**src/rtl/state_loader_pkg.sv**
```systemverilog
// rtl/state_loader_pkg.sv - shared sizes, FSM states and target encodings for the state loader
package state_loader_pkg;

    localparam int WIDTH = 12;
    localparam int DEPTH = 32;

    typedef enum logic [1:0] {
        IDLE = 2'd0,
        LOAD = 2'd1,
        DONE = 2'd2
    } state_t;

    localparam logic TARGET_REG = 1'b0;
    localparam logic TARGET_MEM = 1'b1;

endpackage

```
**src/rtl/state_loader_array.sv**
```systemverilog
// rtl/state_loader_array.sv - loader_array: DEPTH x WIDTH preload image with async clear and optional hard-zero entry 0
module loader_array #(
    parameter int WIDTH = 12,
    parameter int DEPTH = 32,
    localparam int AW = $clog2(DEPTH)
) (
    input  logic             clock,
    input  logic             reset,
    input  logic             we,
    input  logic [AW-1:0]    widx,
    input  logic [WIDTH-1:0] wdata,
    input  logic             zero_entry0,
    output logic [WIDTH-1:0] data [DEPTH]
);

    always_ff @(posedge clock or negedge reset) begin
        if (!reset) begin
            for (int i = 0; i < DEPTH; i++) begin
                data[i] <= '0;
            end
        end else if (we && !(zero_entry0 && widx == '0)) begin
            data[widx] <= wdata;
        end
    end

endmodule

```
**src/rtl/state_loader.sv**
```systemverilog
// rtl/state_loader.sv - streams words into register-file / data-memory preload images; LOADER_CHECKSUM_EN adds a running checksum
module state_loader
    import state_loader_pkg::*;
#(
    parameter int WIDTH = state_loader_pkg::WIDTH,
    parameter int DEPTH = state_loader_pkg::DEPTH
) (
    input  logic             clock,
    input  logic             reset,
    input  logic             start,
    input  logic             target,
    input  logic [4:0]       base,
    input  logic [5:0]       length,
    input  logic             in_valid,
    input  logic [WIDTH-1:0] in_data,
    output logic             in_ready,
    output logic [WIDTH-1:0] Registers_entrada [DEPTH],
    output logic [WIDTH-1:0] Memoria_entrada [DEPTH],
    output logic             busy,
    output logic             done,
    output logic [WIDTH-1:0] checksum
);

    localparam int AW = $clog2(DEPTH);
    localparam int CW = $clog2(DEPTH + 1);

    state_t        state;
    logic [AW-1:0] ptr;
    logic [CW-1:0] count;
    logic          tgt;
    logic          accept;

    // in_ready is a registered copy of (state == LOAD), so accept is only ever true in LOAD
    assign accept = in_valid && in_ready;

    always_ff @(posedge clock or negedge reset) begin
        if (!reset) begin
            state    <= IDLE;
            ptr      <= '0;
            count    <= '0;
            tgt      <= TARGET_REG;
            in_ready <= 1'b0;
            busy     <= 1'b0;
            done     <= 1'b0;
        end else begin
            case (state)
                IDLE: begin
                    done <= 1'b0;
                    if (start) begin
                        state    <= LOAD;
                        tgt      <= target;
                        ptr      <= AW'(base);
                        count    <= (length == '0) ? CW'(DEPTH) : CW'(length);
                        in_ready <= 1'b1;
                        busy     <= 1'b1;
                    end
                end
                LOAD: begin
                    if (accept) begin
                        ptr   <= (ptr == AW'(DEPTH - 1)) ? '0 : ptr + 1'b1;
                        count <= count - 1'b1;
                        if (count == CW'(1)) begin
                            state    <= DONE;
                            in_ready <= 1'b0;
                            done     <= 1'b1;
                        end
                    end
                end
                DONE: begin
                    state <= IDLE;
                    done  <= 1'b0;
                    busy  <= 1'b0;
                end
                default: begin
                    state    <= IDLE;
                    in_ready <= 1'b0;
                    busy     <= 1'b0;
                    done     <= 1'b0;
                end
            endcase
        end
    end

`ifdef LOADER_CHECKSUM_EN
    logic [WIDTH-1:0] sum;

    // discarded register-0 words still count toward the sum
    always_ff @(posedge clock or negedge reset) begin
        if (!reset) begin
            sum <= '0;
        end else if (state == IDLE && start) begin
            sum <= '0;
        end else if (accept) begin
            sum <= sum + in_data;
        end
    end

    assign checksum = sum;
`else
    assign checksum = '0;
`endif

    loader_array #(.WIDTH(WIDTH), .DEPTH(DEPTH)) u_regs (
        .clock       (clock),
        .reset       (reset),
        .we          (accept && tgt == TARGET_REG),
        .widx        (ptr),
        .wdata       (in_data),
        .zero_entry0 (1'b1),
        .data        (Registers_entrada)
    );

    loader_array #(.WIDTH(WIDTH), .DEPTH(DEPTH)) u_mem (
        .clock       (clock),
        .reset       (reset),
        .we          (accept && tgt == TARGET_MEM),
        .widx        (ptr),
        .wdata       (in_data),
        .zero_entry0 (1'b0),
        .data        (Memoria_entrada)
    );

endmodule
```
**config.mk**
```make
export PLATFORM = ihp-sg13g2
export DESIGN_NAME = state_loader
export DESIGN_NICKNAME = d
export VERILOG_FILES = /design/src/rtl/state_loader_pkg.sv /design/src/rtl/state_loader_array.sv /design/src/rtl/state_loader.sv
export SDC_FILE = /design/constraint.sdc
export NUM_CORES = 1
export LEC_CHECK = 0
export BUFFER_PORTS_ARGS = -buffer_cell sg13g2_buf_2
export CAP_MARGIN = 5
export CORE_MARGIN = 25
export CORE_UTILIZATION = 38
export DETAILED_ROUTE_END_ITERATION = 10
export HOLD_SLACK_MARGIN = 0.15
export PLACE_DENSITY = 0.65
export SYNTH_ARGS = -nofsm -noshare
export SYNTH_HDL_FRONTEND = slang
export SYNTH_HIERARCHICAL = 1
export SYNTH_SLANG_ARGS = --single-unit
```
**constraint.sdc**
```tcl
create_clock -name clock -period 1.4 [get_ports clock]
set_clock_uncertainty 0.05 [all_clocks]
set_input_delay 0.28 -clock clock [delete_from_list [all_inputs] [get_ports clock]]
set_output_delay 0.28 -clock clock [all_outputs]
set_load 0.02 [all_outputs]
```
; ---- After elaboration in Yosys (flattened, before gate mapping)
; Cells that the tools add are included.
[word_totals]
input_bits = 28
out_inout_bits = 783
elab_cells = 126
register_bits = 785
[classes]
magnitude_cmp = 2
n_eq_ne = 7
muxes = 24
bitwise_logic = 4
add_sub_neg = 2
reduce_logical = 16
[op_table]
columns = operator, count
row1 = 384-bit bitwise mux, 2
row2 = 12-bit demux with 5-bit select, 1
row3 = 6-bit two-way mux, 3
row4 = 5-bit two-way mux, 3
row5 = 12-bit two-way mux, 1
row6 = 6-bit case mux with 2 select lines, 1
row7 = 5-bit case mux with 2 select lines, 1
row8 = "6-bit by 1-bit == test with 1-bit output, second input constant", 1
row9 = "6-bit greater-or-equal comparator, second input constant", 1
row10 = 6-bit logical NOT, 1
row11 = "6-bit by 1-bit < comparator with 1-bit output, second input constant", 1
row12 = 1-bit two-way mux, 6
row13 = 2-bit two-way mux, 3
row14 = "2-bit != test, second input constant", 3
row15 = 5-bit NOT with 6-bit output, 1
row16 = 2-bit AND reduction, 3
row17 = 3-bit AND reduction, 2
row18 = "6-bit by 1-bit subtractor with 6-bit output, second input constant", 1
row19 = "5-bit by 1-bit adder with 5-bit output, second input constant", 1
row20 = "5-bit == test, second input constant", 1
row21 = 1-bit logical AND, 5
row22 = 5-bit logical NOT, 1
row23 = 2-bit case mux with 2 select lines, 1
row24 = 4-bit AND reduction, 1
row25 = 8 further kinds, 10

; ---- Depth between registers and ports, before layout
; Gate-level depths: netlist of run 1.
[depth]
word_depth = 6
ltp_mapped = 9
ltp_nobuf = 5

; ---- Cells and area by module
; Netlist of run 1, hierarchy kept.
[modules_own_cells]
columns = module, seq_area_each_um2, area_each_um2, n_inst, cells_per_inst
row1 = loader_array, 18811.7, 27856.5, 2, 924
row2 = state_loader, 832.8, 1812.4, 1, 123

; ---- Least setup slack after synthesis of run 1
; Ideal clock, no wire load.
[synth_timing]
path_kind = register to register
from = register in_ready
to = register u_regs/data[133] in the netlist's numbering
path_stages_with_launch = 9
path_buffers = 3
setup_ns = 0.122
period_less_slack_ns = 1.436
slack_ns = -0.036
arrival_ns = 1.263
t_required_ns = 1.228
path_cell_list = dfrbpq_1 > and2_1 > nor2b_1 > buf_8 > nand2_2 > buf_8 > nor4_2 > buf_8 > mux2_1
[synth_via]
elab_chain_cells = 3
[synth_lines]
columns = element, line_no
row1 = from (decl), state_loader.sv:16  ; output logic in_ready,
row2 = from (signal assigned), state_loader.sv:42  ; in_ready <= 1'b0;
row3 = from (signal assigned), state_loader.sv:54  ; in_ready <= 1'b1;
row4 = from (signal assigned), state_loader.sv:64  ; in_ready <= 1'b0;
row5 = 1-bit logical AND, state_loader.sv:34  ; assign accept = in_valid && in_ready;
row6 = 1-bit logical AND, state_loader.sv:106  ; .we (accept && tgt == TARGET_REG),
row7 = 1-bit logical AND, state_loader_array.sv:21  ; end else if (we && !(zero_entry0 && widx == '0)) begin
row8 = "to (signal, indexed assignment)", state_loader_array.sv:22  ; data[widx] <= wdata;
row9 = to (decl), state_loader_array.sv:13  ; output logic [WIDTH-1:0] data [DEPTH]
; Every way passes these cells.
; A chain may end at the register's enable or synchronous reset.

; ---- Worst setup path in the final report of run 1
[layout_timing]
from = register in_ready
to = register u_regs/data[232] in the netlist's numbering
; The elaborated chain is that of the path after synthesis.

==> flow_metrics.tcl, run 1 <==
set metrics [dict create \
    outcome "finished, violations left" \
    violations "fanout limit, setup timing" \
    cts_htree_levels 4 \
    synth_most_common_cell "dfrbpq_1" \
    finalHoldViolCount 0 \
    drc 0 \
    firstDrtPassIters 5 \
    drv_slew 0 \
    p_leak_uw 5.30 \
    synth.largest_area_cell "dfrbpq_1" \
    top_layer "Metal5" \
    cts.path.max_buffers 3 \
    route.antenna.remaining_nets 0 \
    routed-wl-metal4_um 3650 \
    finalSetupViolCount 439 \
    clkTransAtPathRegs_ps 30 \
    clk_latency_ps 350 \
    seq_area_frac_synth_pct 66.9 \
    viasPerCell 6.46 \
    fin_hold_ws_ps 225 \
    gp_congestion 0.588 \
    ys_warn_count 5 \
    stdcell_area_um2 77200 \
    required_ps 1580 \
    cts_num_sinks 785 \
    timing.slew.headroom_pct 52.0 \
    portBuffers 798 \
    critPathCaptureType "flop" \
    timing.setup.tns_ps -14710 \
    antenna_found_initial 0 \
    crit_arrival_ps 1680 \
    tap-cell-count 0 \
    synth_top_area_share_pct 66.9 \
    avgSynthCellArea_um2 29.2 \
    crit_type "flop to flop" \
    vias 21500 \
    wl_per_cell_um 49.9 \
    placed_cells 3108 \
    antennaDiodeCount 0 \
    initialDrtViolationCount 1313 \
    grt_pass1_vias 22700 \
    netlist_area_um2 57500 \
    nets 3342 \
    worst_pin_slew_ps 1200 \
    grt_first_pass_wirelength_um 224000 \
    netlist_instances 1971 \
    cts_buffers 116 \
    die_area_um2 193000 \
    drv_fanout 1 \
    period_minus_slack_ps 1490 \
    track_usage_pct 10.7 \
    start_util_pct 38.4 \
    dp_hpwl_um 134000 \
    overflow 0 \
    cts-root-buf "buf_16" \
    grt_max_degree 17 \
    power_density_nw_per_um2 1130 \
    dieHeight_um 439 \
    coreArea_um2 150000 \
    cts_tree "built" \
    rsz0062_at_grt "true" \
    clock.fmax_ghz 0.669 \
    cp-start-kind "flop" \
    synth-seq-cells 785 \
    postPlaceCellArea_um2 69300 \
    die-width_um 439 \
    hold_class "input pin to flop" \
    area_delta_synth_final_pct 34.1 \
    metal3RoutedLength_um 70800 \
    path_max_fanout 7 \
    fin_cells 3327 \
    yosysUniqueCellTypes 34 \
    num_rows 102 \
    finalWirelength_um 166000 \
    yosys-top-cells-area "dfrbpq_1, mux2_1, buf_8" \
    io_pins 811 \
    maxCapViolCount 0 \
    ys_top_cells_by_count "dfrbpq_1, mux2_1, buf_1" \
    vdd_drop_max_mv 53.0 \
    layout-drive-gt1-share_pct 40.2 \
    finalCoreUtilization_pct 51.5 \
    yosys_most_used_dff "dfrbpq_1" \
    min_period_over_period_pct 107 \
    setup_ws_ps -93.8 \
    metal2Wirelength_um 91700 \
]
cell usage in the layout (no fill, tap or decap), types with 7 or more instances in the layout:
cell type	Yosys	routed
buf_2	31	903
buf_8	59	139
inv_1	13	14
nand4_1	14	14
buf_16	4	176
tielo	1	13
nor3_2	22	22
nor2b_1	8	7
dfrbpq_1	785	784
dlygate4sd3_1	0	18
nor4_2	7	7
nand2b_2	7	7
o21ai_1	19	19
buf_1	108	285
nand3_1	23	23
mux2_1	766	766
nor2b_2	8	9
a21oi_1	9	9
nor2_2	10	10
buf_4	28	52
sequential cells by signal, summed over array words and instances, names as in the netlist:
| signal | count |
|---|---|
| busy | 1 |
| count | 6 |
| done | 1 |
| in_ready | 1 |
| ptr | 5 |
| state | 2 |
| tgt | 1 |
| u_mem/data | 384 |
| u_regs/data | 384 |
stage by stage:
step | worst slack, ps | total power, µW
6_report | -93.8 | 87000
4_1_cts | -123 | 87000
3_5_place_dp | -455 | 66600
5_1_grt | -176 | 89600
2_1_floorplan | 3.78 | 55400
3_3_place_gp | -448 | 66200
worst max-delay path: stages (launching register included):
cell	delay [ps]
dfrbpq_2	180
and2_2	110
nor2b_2	160
buf_8	110
nand2_2	70
buf_8	100
nor4_2	180
buf_8	150
buf_1	80
mux2_1	160
report_power, final:
part / switching (µW) / internal [µW]
logic: 11200 / 9580
registers: 4000 / 41900
clock network: 6840 / 13500
total: 22100 / 64900
kinds of logic after synthesis:
kind of cell	share of synthesized area, %
flip-flops	66.9
multiplexers	24.3
buffers and inverters	5.42
AND/OR/NAND/NOR	2.75
AO/OA/AOI/OAI	0.659
other	0.0252
path summary, 6_finish.rpt:
check                                           from                           end  slack, ps  cells after the start
worst max-delay path            in_ready$_DFFE_PN0P_  u_regs/data[232]$_DFFE_PN0P_        -90                      9
worst min-delay path                      in_data[2]   u_regs/data[14]$_DFFE_PN0P_        220                      3
worst max register to register  in_ready$_DFFE_PN0P_  u_regs/data[232]$_DFFE_PN0P_        -90                      9
worst min register to register      busy$_DFFE_PN0P_              busy$_DFFE_PN0P_        240                      2
max in group asynchronous                      reset  u_regs/data[361]$_DFFE_PN0P_        190                      6
min in group asynchronous                      reset  u_regs/data[306]$_DFFE_PN0P_        640                      4
final cells by class:
cell class                 count  area [µm²]
sequential                   785       38500
tie                           14         102
inverter                      13        70.8
clock buffer                 130        5900
timing repair buffer        1443       16700
fill                        7629       72600
clock inverter                 1        5.44
multi-input combinational    941       15900
routing by layer:
layer   global-route usage (%)  vias to the layer above
Metal5                       0                        -
Metal3                    16.4                      379
Metal1                       -                    10200
Metal4                   0.390                        2
Metal2                    27.0                    10900
timing repair:
action,4_1_cts,5_1_grt
gates resized for setup,54,77
setup buffers,29,48
hold buffers,17,1
pin swaps,18,22
hold endpoints to repair,20,3
endpoints found under the setup margin,450,496
No activity file was read; power rests on OpenSTA's default activity.
==> run 2, diff against run 1 <==
--- a/config.mk
+++ b/config.mk
@@ -11,7 +11,7 @@
 export CORE_UTILIZATION = 38
 export DETAILED_ROUTE_END_ITERATION = 10
 export HOLD_SLACK_MARGIN = 0.15
-export PLACE_DENSITY = 0.65
+export PLACE_DENSITY = 0.63
 export SYNTH_ARGS = -nofsm -noshare
 export SYNTH_HDL_FRONTEND = slang
 export SYNTH_HIERARCHICAL = 1
==> constraint.sdc (replaced) <==
create_clock -name clock -period 1.51 [get_ports clock]
set_clock_uncertainty 0.05 [all_clocks]
set_input_delay 0.302 -clock clock [delete_from_list [all_inputs] [get_ports clock]]
set_output_delay 0.302 -clock clock [all_outputs]
set_load 0.02 [all_outputs]
==> run 2 against run 1 <==
Sequential power is 7.4% lower. Highest routed layer is now Metal4. Combinational power is 8% lower. The flow still finishes with violations (fanout limit, setup timing). Global-route usage hardly changed.
==> flow_metrics.tcl, run 2 (synthesis results as in run 1) <==
set metrics [dict create \
    outcome "finished, violations left" \
    violations "fanout limit, setup timing" \
    overflow 0 \
    hold_class "flop to flop" \
    p_total_uw 80400 \
    gp_congestion 0.589 \
    firstDrtPassIters 5 \
    coreArea_um2 150000 \
    maxCapViolCount 0 \
    min_to "busy$_DFFE_PN0P_" \
    slowest_delay_ps 180 \
    r2r_setup_slack_ps -3 \
    track_usage_pct 10.7 \
    cts_buffers 116 \
    reg_top3 "u_mem/data x384, u_regs/data x384, count x6" \
    grt_pass1_vias 22500 \
    die-width_um 439 \
    pwr-share-seq_pct 52.9 \
    r2r-start "in_ready$_DFFE_PN0P_" \
    min_path_cells 2 \
    vdd_drop_max_mv 17.6 \
    min_period_over_period_pct 100 \
    cts_htree_levels 4 \
    io_pins 811 \
    finalHoldViolCount 0 \
    period_minus_slack_ps 1510 \
    cts_tree "built" \
    area_delta_synth_final_pct 32.1 \
    clock.fmax_ghz 0.661 \
    die_area_um2 193000 \
    initialDrtViolationCount 1251 \
    top_layer "Metal4" \
    setup_ws_ps -3.00 \
    hold_start "busy$_DFFE_PN0P_" \
    routed-wl-metal4_um 3070 \
    wl_per_cell_um 50.6 \
    placed_cells 3093 \
    grt_first_pass_wirelength_um 222000 \
    clk_latency_ps 400 \
    tap-cell-count 0 \
    fin_cells 3260 \
    layout_common_cells "buf_2, dfrbpq_1, mux2_1" \
    cts.path.max_buffers 3 \
    viasPerCell 6.46 \
    timing.slew.headroom_pct 53.1 \
    finalWirelength_um 165000 \
    cts-root-buf "buf_16" \
    critPathCaptureType "flop" \
    clkTransAtPathRegs_ps 20 \
    cp_common_cell "buf_8" \
    nets 3275 \
    cts_num_sinks 785 \
    portBuffers 798 \
    crit_path_top_delay_cell "dfrbpq_1" \
    cp-start-kind "flop" \
    start_util_pct 38.4 \
    antenna_found_initial 0 \
    drc 0 \
    drv_slew 0 \
    clkPwrFrac_pct 23.4 \
    reg2regPathDepth 10 \
    layout-drive-gt1-share_pct 40.1 \
    dp_hpwl_um 133000 \
    combPwrFrac_pct 23.7 \
    postPlaceCellArea_um2 69500 \
    finalSetupViolCount 1 \
    antennaDiodeCount 0 \
    required_ps 1720 \
    stdcell_area_um2 76000 \
    switching_power_uw 20400 \
    metal2Wirelength_um 90000 \
    crit_type "flop to flop" \
    path_max_fanout 7 \
    crit_cells 10 \
    worst_pin_slew_ps 1180 \
    crit_arrival_ps 1720 \
    route.antenna.remaining_nets 0 \
    crit_buf_inv 5 \
    vias 21000 \
    p_int_uw 60000 \
    metal3RoutedLength_um 71800 \
    timing.rr.end "u_regs/data[77]$_DFFE_PN0P_" \
    p_leak_uw 5.36 \
    num_rows 102 \
    grt_max_degree 17 \
    p_sw_share_pct 25.4 \
    rsz0062_at_grt "true" \
    drv_fanout 1 \
    dieHeight_um 439 \
    path_cells "and2_2 -> nor2b_2 -> buf_8 -> buf_1 -> nand2b_2 -> buf_2 -> nor3_2 -> buf_8 -> buf_16 -> mux2_1" \
    power_density_nw_per_um2 1060 \
    mostFrequentLayoutCell "buf_2" \
    critPathTopFamily "buffers and inverters" \
]
[run 2: cell count changes in the layout (fill, tap and decap cells not counted), sizes merged]
cell	before	now
buf	1555	1486
dlygate4sd3	18	20
[run 2: how the worst max path moves through the flow]
stage,to,from,slack [ps]
2_1_floorplan,u_regs/data[133]$_DFFE_PN0P_,in_valid,60
3_3_place_gp,u_regs/data[206]$_DFFE_PN0P_,in_valid,-390
3_5_place_dp,u_regs/data[204]$_DFFE_PN0P_,in_valid,-380
4_1_cts,u_regs/data[166]$_DFFE_PN0P_,in_ready$_DFFE_PN0P_,-30
5_1_grt,u_regs/data[159]$_DFFE_PN0P_,ptr[3]$_DFFE_PN0P_,-80
6_report,u_regs/data[77]$_DFFE_PN0P_,in_ready$_DFFE_PN0P_,-3
[run 2: what timing repair did]
item	in CTS	in global routing
gates cloned	0	0
resized for setup	8	5
endpoints found under the setup margin	355	85
endpoints found under the hold margin	22	23
hold buffers	16	4
pin swaps	5	3
setup buffers	11	5
[run 2: metal layers]
layer | track usage, % | vias up
Metal5 | 0 | -
Metal4 | 0.262 | 0
Metal3 | 16.9 | 329
Metal2 | 26.4 | 10600
Metal1 | - | 10100
[run 2: stage by stage]
stage          hold WS [ps]  util [%]  setup TNS (ps)  setup WS, ps
2_1_floorplan           222         -               0          62.9
3_5_place_dp            238      46.4         -123580          -384
5_1_grt                 158      50.8            -472         -84.3
6_report                251      50.8           -3.00         -3.00
3_3_place_gp            234      46.4         -121850          -385
4_1_cts                 166      50.7            -177         -29.7
[run 2: cell type report]
type,count,area (µm²)
Inverter,13,70.8
Sequential cell,785,38500
Timing Repair Buffer,1376,15500
Fill cell,7629,73700
Tie cell,14,102
Clock buffer,130,5900
Clock inverter,1,5.44
Multi-Input combinational cell,941,16000
[run 2: power groups by stage]
stage          Combinational [µW]  Sequential [µW]  Clock (µW)
4_1_cts                     19200            42500       18800
5_1_grt                     20200            43100       19600
3_5_place_dp                19100            42600           0
2_1_floorplan                6070            45300           0
6_report                    19100            42500       18800
3_3_place_gp                18900            42500           0
[run 2: worst reg2reg max path, delay by kind of cell (launching register included)]
kind | cells | stage delay [ps]
and+or+nand+nor | 4 | 500
muxes | 1 | 160
DFF | 1 | 180
buffers and inverters | 5 | 530
==> run 3, diff against run 2 <==
--- a/config.mk
+++ b/config.mk
@@ -8,10 +8,10 @@
 export BUFFER_PORTS_ARGS = -buffer_cell sg13g2_buf_2
 export CAP_MARGIN = 5
 export CORE_MARGIN = 25
-export CORE_UTILIZATION = 38
+export CORE_UTILIZATION = 45
 export DETAILED_ROUTE_END_ITERATION = 10
 export HOLD_SLACK_MARGIN = 0.15
-export PLACE_DENSITY = 0.63
+export PLACE_DENSITY = 0.72
 export SYNTH_ARGS = -nofsm -noshare
 export SYNTH_HDL_FRONTEND = slang
 export SYNTH_HIERARCHICAL = 1
==> run 3 against run 2 <==
The run ends with fanout limit unresolved. Critical path depth shrank 2. Hold slack gained 2.7 ps. First-iteration DRC count grew 6.3%. Sequential power is essentially flat. Design area shrank 1.5%. Global-route usage grew 1.5 points. Flip-flop and latch count is the same.
==> flow_metrics.tcl, run 3 (synthesis results as in run 1) <==
set metrics [dict create \
    r2r_setup_slack_ps 20 \
    initialDrtViolationCount 1330 \
    hold_class "flop to flop" \
    cts-root-buf "buf_16" \
    vdd_drop_max_mv 15.8 \
    layout-drive-gt1-share_pct 39.2 \
    period_minus_slack_ps 1490 \
    clkTransAtPathRegs_ps 30 \
    min_period_over_period_pct 98.5 \
    power_density_nw_per_um2 1070 \
    clock.fmax_ghz 0.672 \
    grt_first_pass_wirelength_um 220000 \
    mostFrequentLayoutCell "buf_2" \
    finalHoldViolCount 0 \
    rsz0062_at_grt "true" \
    drv_fanout 1 \
    place_ws_ps -334 \
    layout_common_cells "buf_2, dfrbpq_1, mux2_1" \
    antenna_found_initial 2 \
    timing.slew.headroom_pct 54.0 \
    track_usage_pct 12.1 \
    hold_start "count[5]$_DFFE_PN0P_" \
    die-width_um 408 \
    worst_pin_slew_ps 1150 \
    cts_htree_levels 4 \
    gp_congestion 0.628 \
    route.antenna.remaining_nets 0 \
    dieHeight_um 408 \
    crit_path_end "u_regs/data[239]$_DFFE_PN0P_" \
    coreArea_um2 127000 \
    overflow 0 \
    cts_buffers 116 \
    timing.rr.end "u_regs/data[239]$_DFFE_PN0P_" \
    startpoint "in_ready$_DFFE_PN0P_" \
    io_pins 811 \
    crit_arrival_ps 1700 \
    drv_slew 0 \
    grt_pass1_vias 22400 \
    maxCapViolCount 0 \
    postPlaceCellArea_um2 68600 \
    wl_per_cell_um 49.7 \
    portBuffers 798 \
    grt_max_degree 17 \
    vias 21400 \
    fin_cells 3243 \
    reg_top3 "u_mem/data x384, u_regs/data x384, count x6" \
    setup_ws_ps 22.4 \
    placed_cells 3092 \
    outcome "finished, violations left" \
    clk_latency_ps 380 \
    start_util_pct 45.4 \
    cp-start-kind "flop" \
    fin_hold_ws_ps 253 \
    finalSetupViolCount 0 \
    violations "fanout limit" \
    die_area_um2 166000 \
    viasPerCell 6.60 \
    area_delta_synth_final_pct 30.1 \
    cts_num_sinks 785 \
    firstDrtPassIters 5 \
    min_path_cells 2 \
    crit_type "flop to flop" \
    stdcell_area_um2 74800 \
    reg2regPathDepth 8 \
    nets 3258 \
    drc 0 \
    r2r-start "in_ready$_DFFE_PN0P_" \
    p_leak_uw 3.98 \
    required_ps 1720 \
    cts_tree "built" \
    antennaDiodeCount 0 \
    dp_hpwl_um 129000 \
    tap-cell-count 0 \
    critPathCaptureType "flop" \
    num_rows 94 \
    finalWirelength_um 161000 \
    cts.path.max_buffers 3 \
    path_max_fanout 5 \
]
==> run 3: stage by stage <==
stage                     utilization, %  setup TNS [ps]  total power, µW
after CTS                           59.0               0            80100
after floorplan                        -               0            51300
after global routing                59.1           -79.8            82300
after global placement              54.1          -99510            60900
final                               59.1               0            80200
after detailed placement            54.1          -97990            61400
==> run 3: cell type report <==
cell class                      instances  area [µm²]
Clock buffer                          130        5900
Clock inverter                          1        5.44
Fill cell                            5805       51900
Inverter                               13        70.8
Multi-Input combinational cell        941       15900
Sequential cell                       785       38500
Tie cell                               14         102
Timing Repair Buffer                 1359       14400
==> run 3: power by group <==
group,switching (µW),internal (µW)
registers,3690,38900
logic,10400,8440
clock network,6300,12500
total,20400,59800
==> run 3: worst max-delay path: stages (launching register included) <==
cell and delay, ps:
dfrbpq_1 180, and2_2 120, nor2b_2 170, buf_8 120, nand2_2 120, nor4_2 230
buf_1 120, buf_1 120, mux2_1 180
==> run 3: worst min-delay path by stage <==
stage,to,slack (ps)
final,count[5]$_DFFE_PN0P_,250
after global routing,u_mem/data[118]$_DFFE_PN0P_,190
after CTS,count[1]$_DFFE_PN0P_,180
after detailed placement,count[5]$_DFFE_PN0P_,250
after global placement,count[5]$_DFFE_PN0P_,230
after floorplan,count[5]$_DFFE_PN0P_,220
==> run 3: metal layers <==
| metal | share of wire [%] | routed length (µm) | track usage, % |
|---|---|---|---|
| Metal2 | 55 | 88600 | 30.8 |
| Metal3 | 43 | 69000 | 18.7 |
| Metal4 | 2.1 | 3430 | 0.169 |
| Metal5 | 0.0081 | 13 | 0 |
==> run 3: repair_timing <==
item,CTS,global route
hold buffers,13,4
gates resized for setup,4,5
endpoints found under the hold margin,16,6
pin swaps,2,2
setup buffers,0,4
endpoints found under the setup margin,300,48
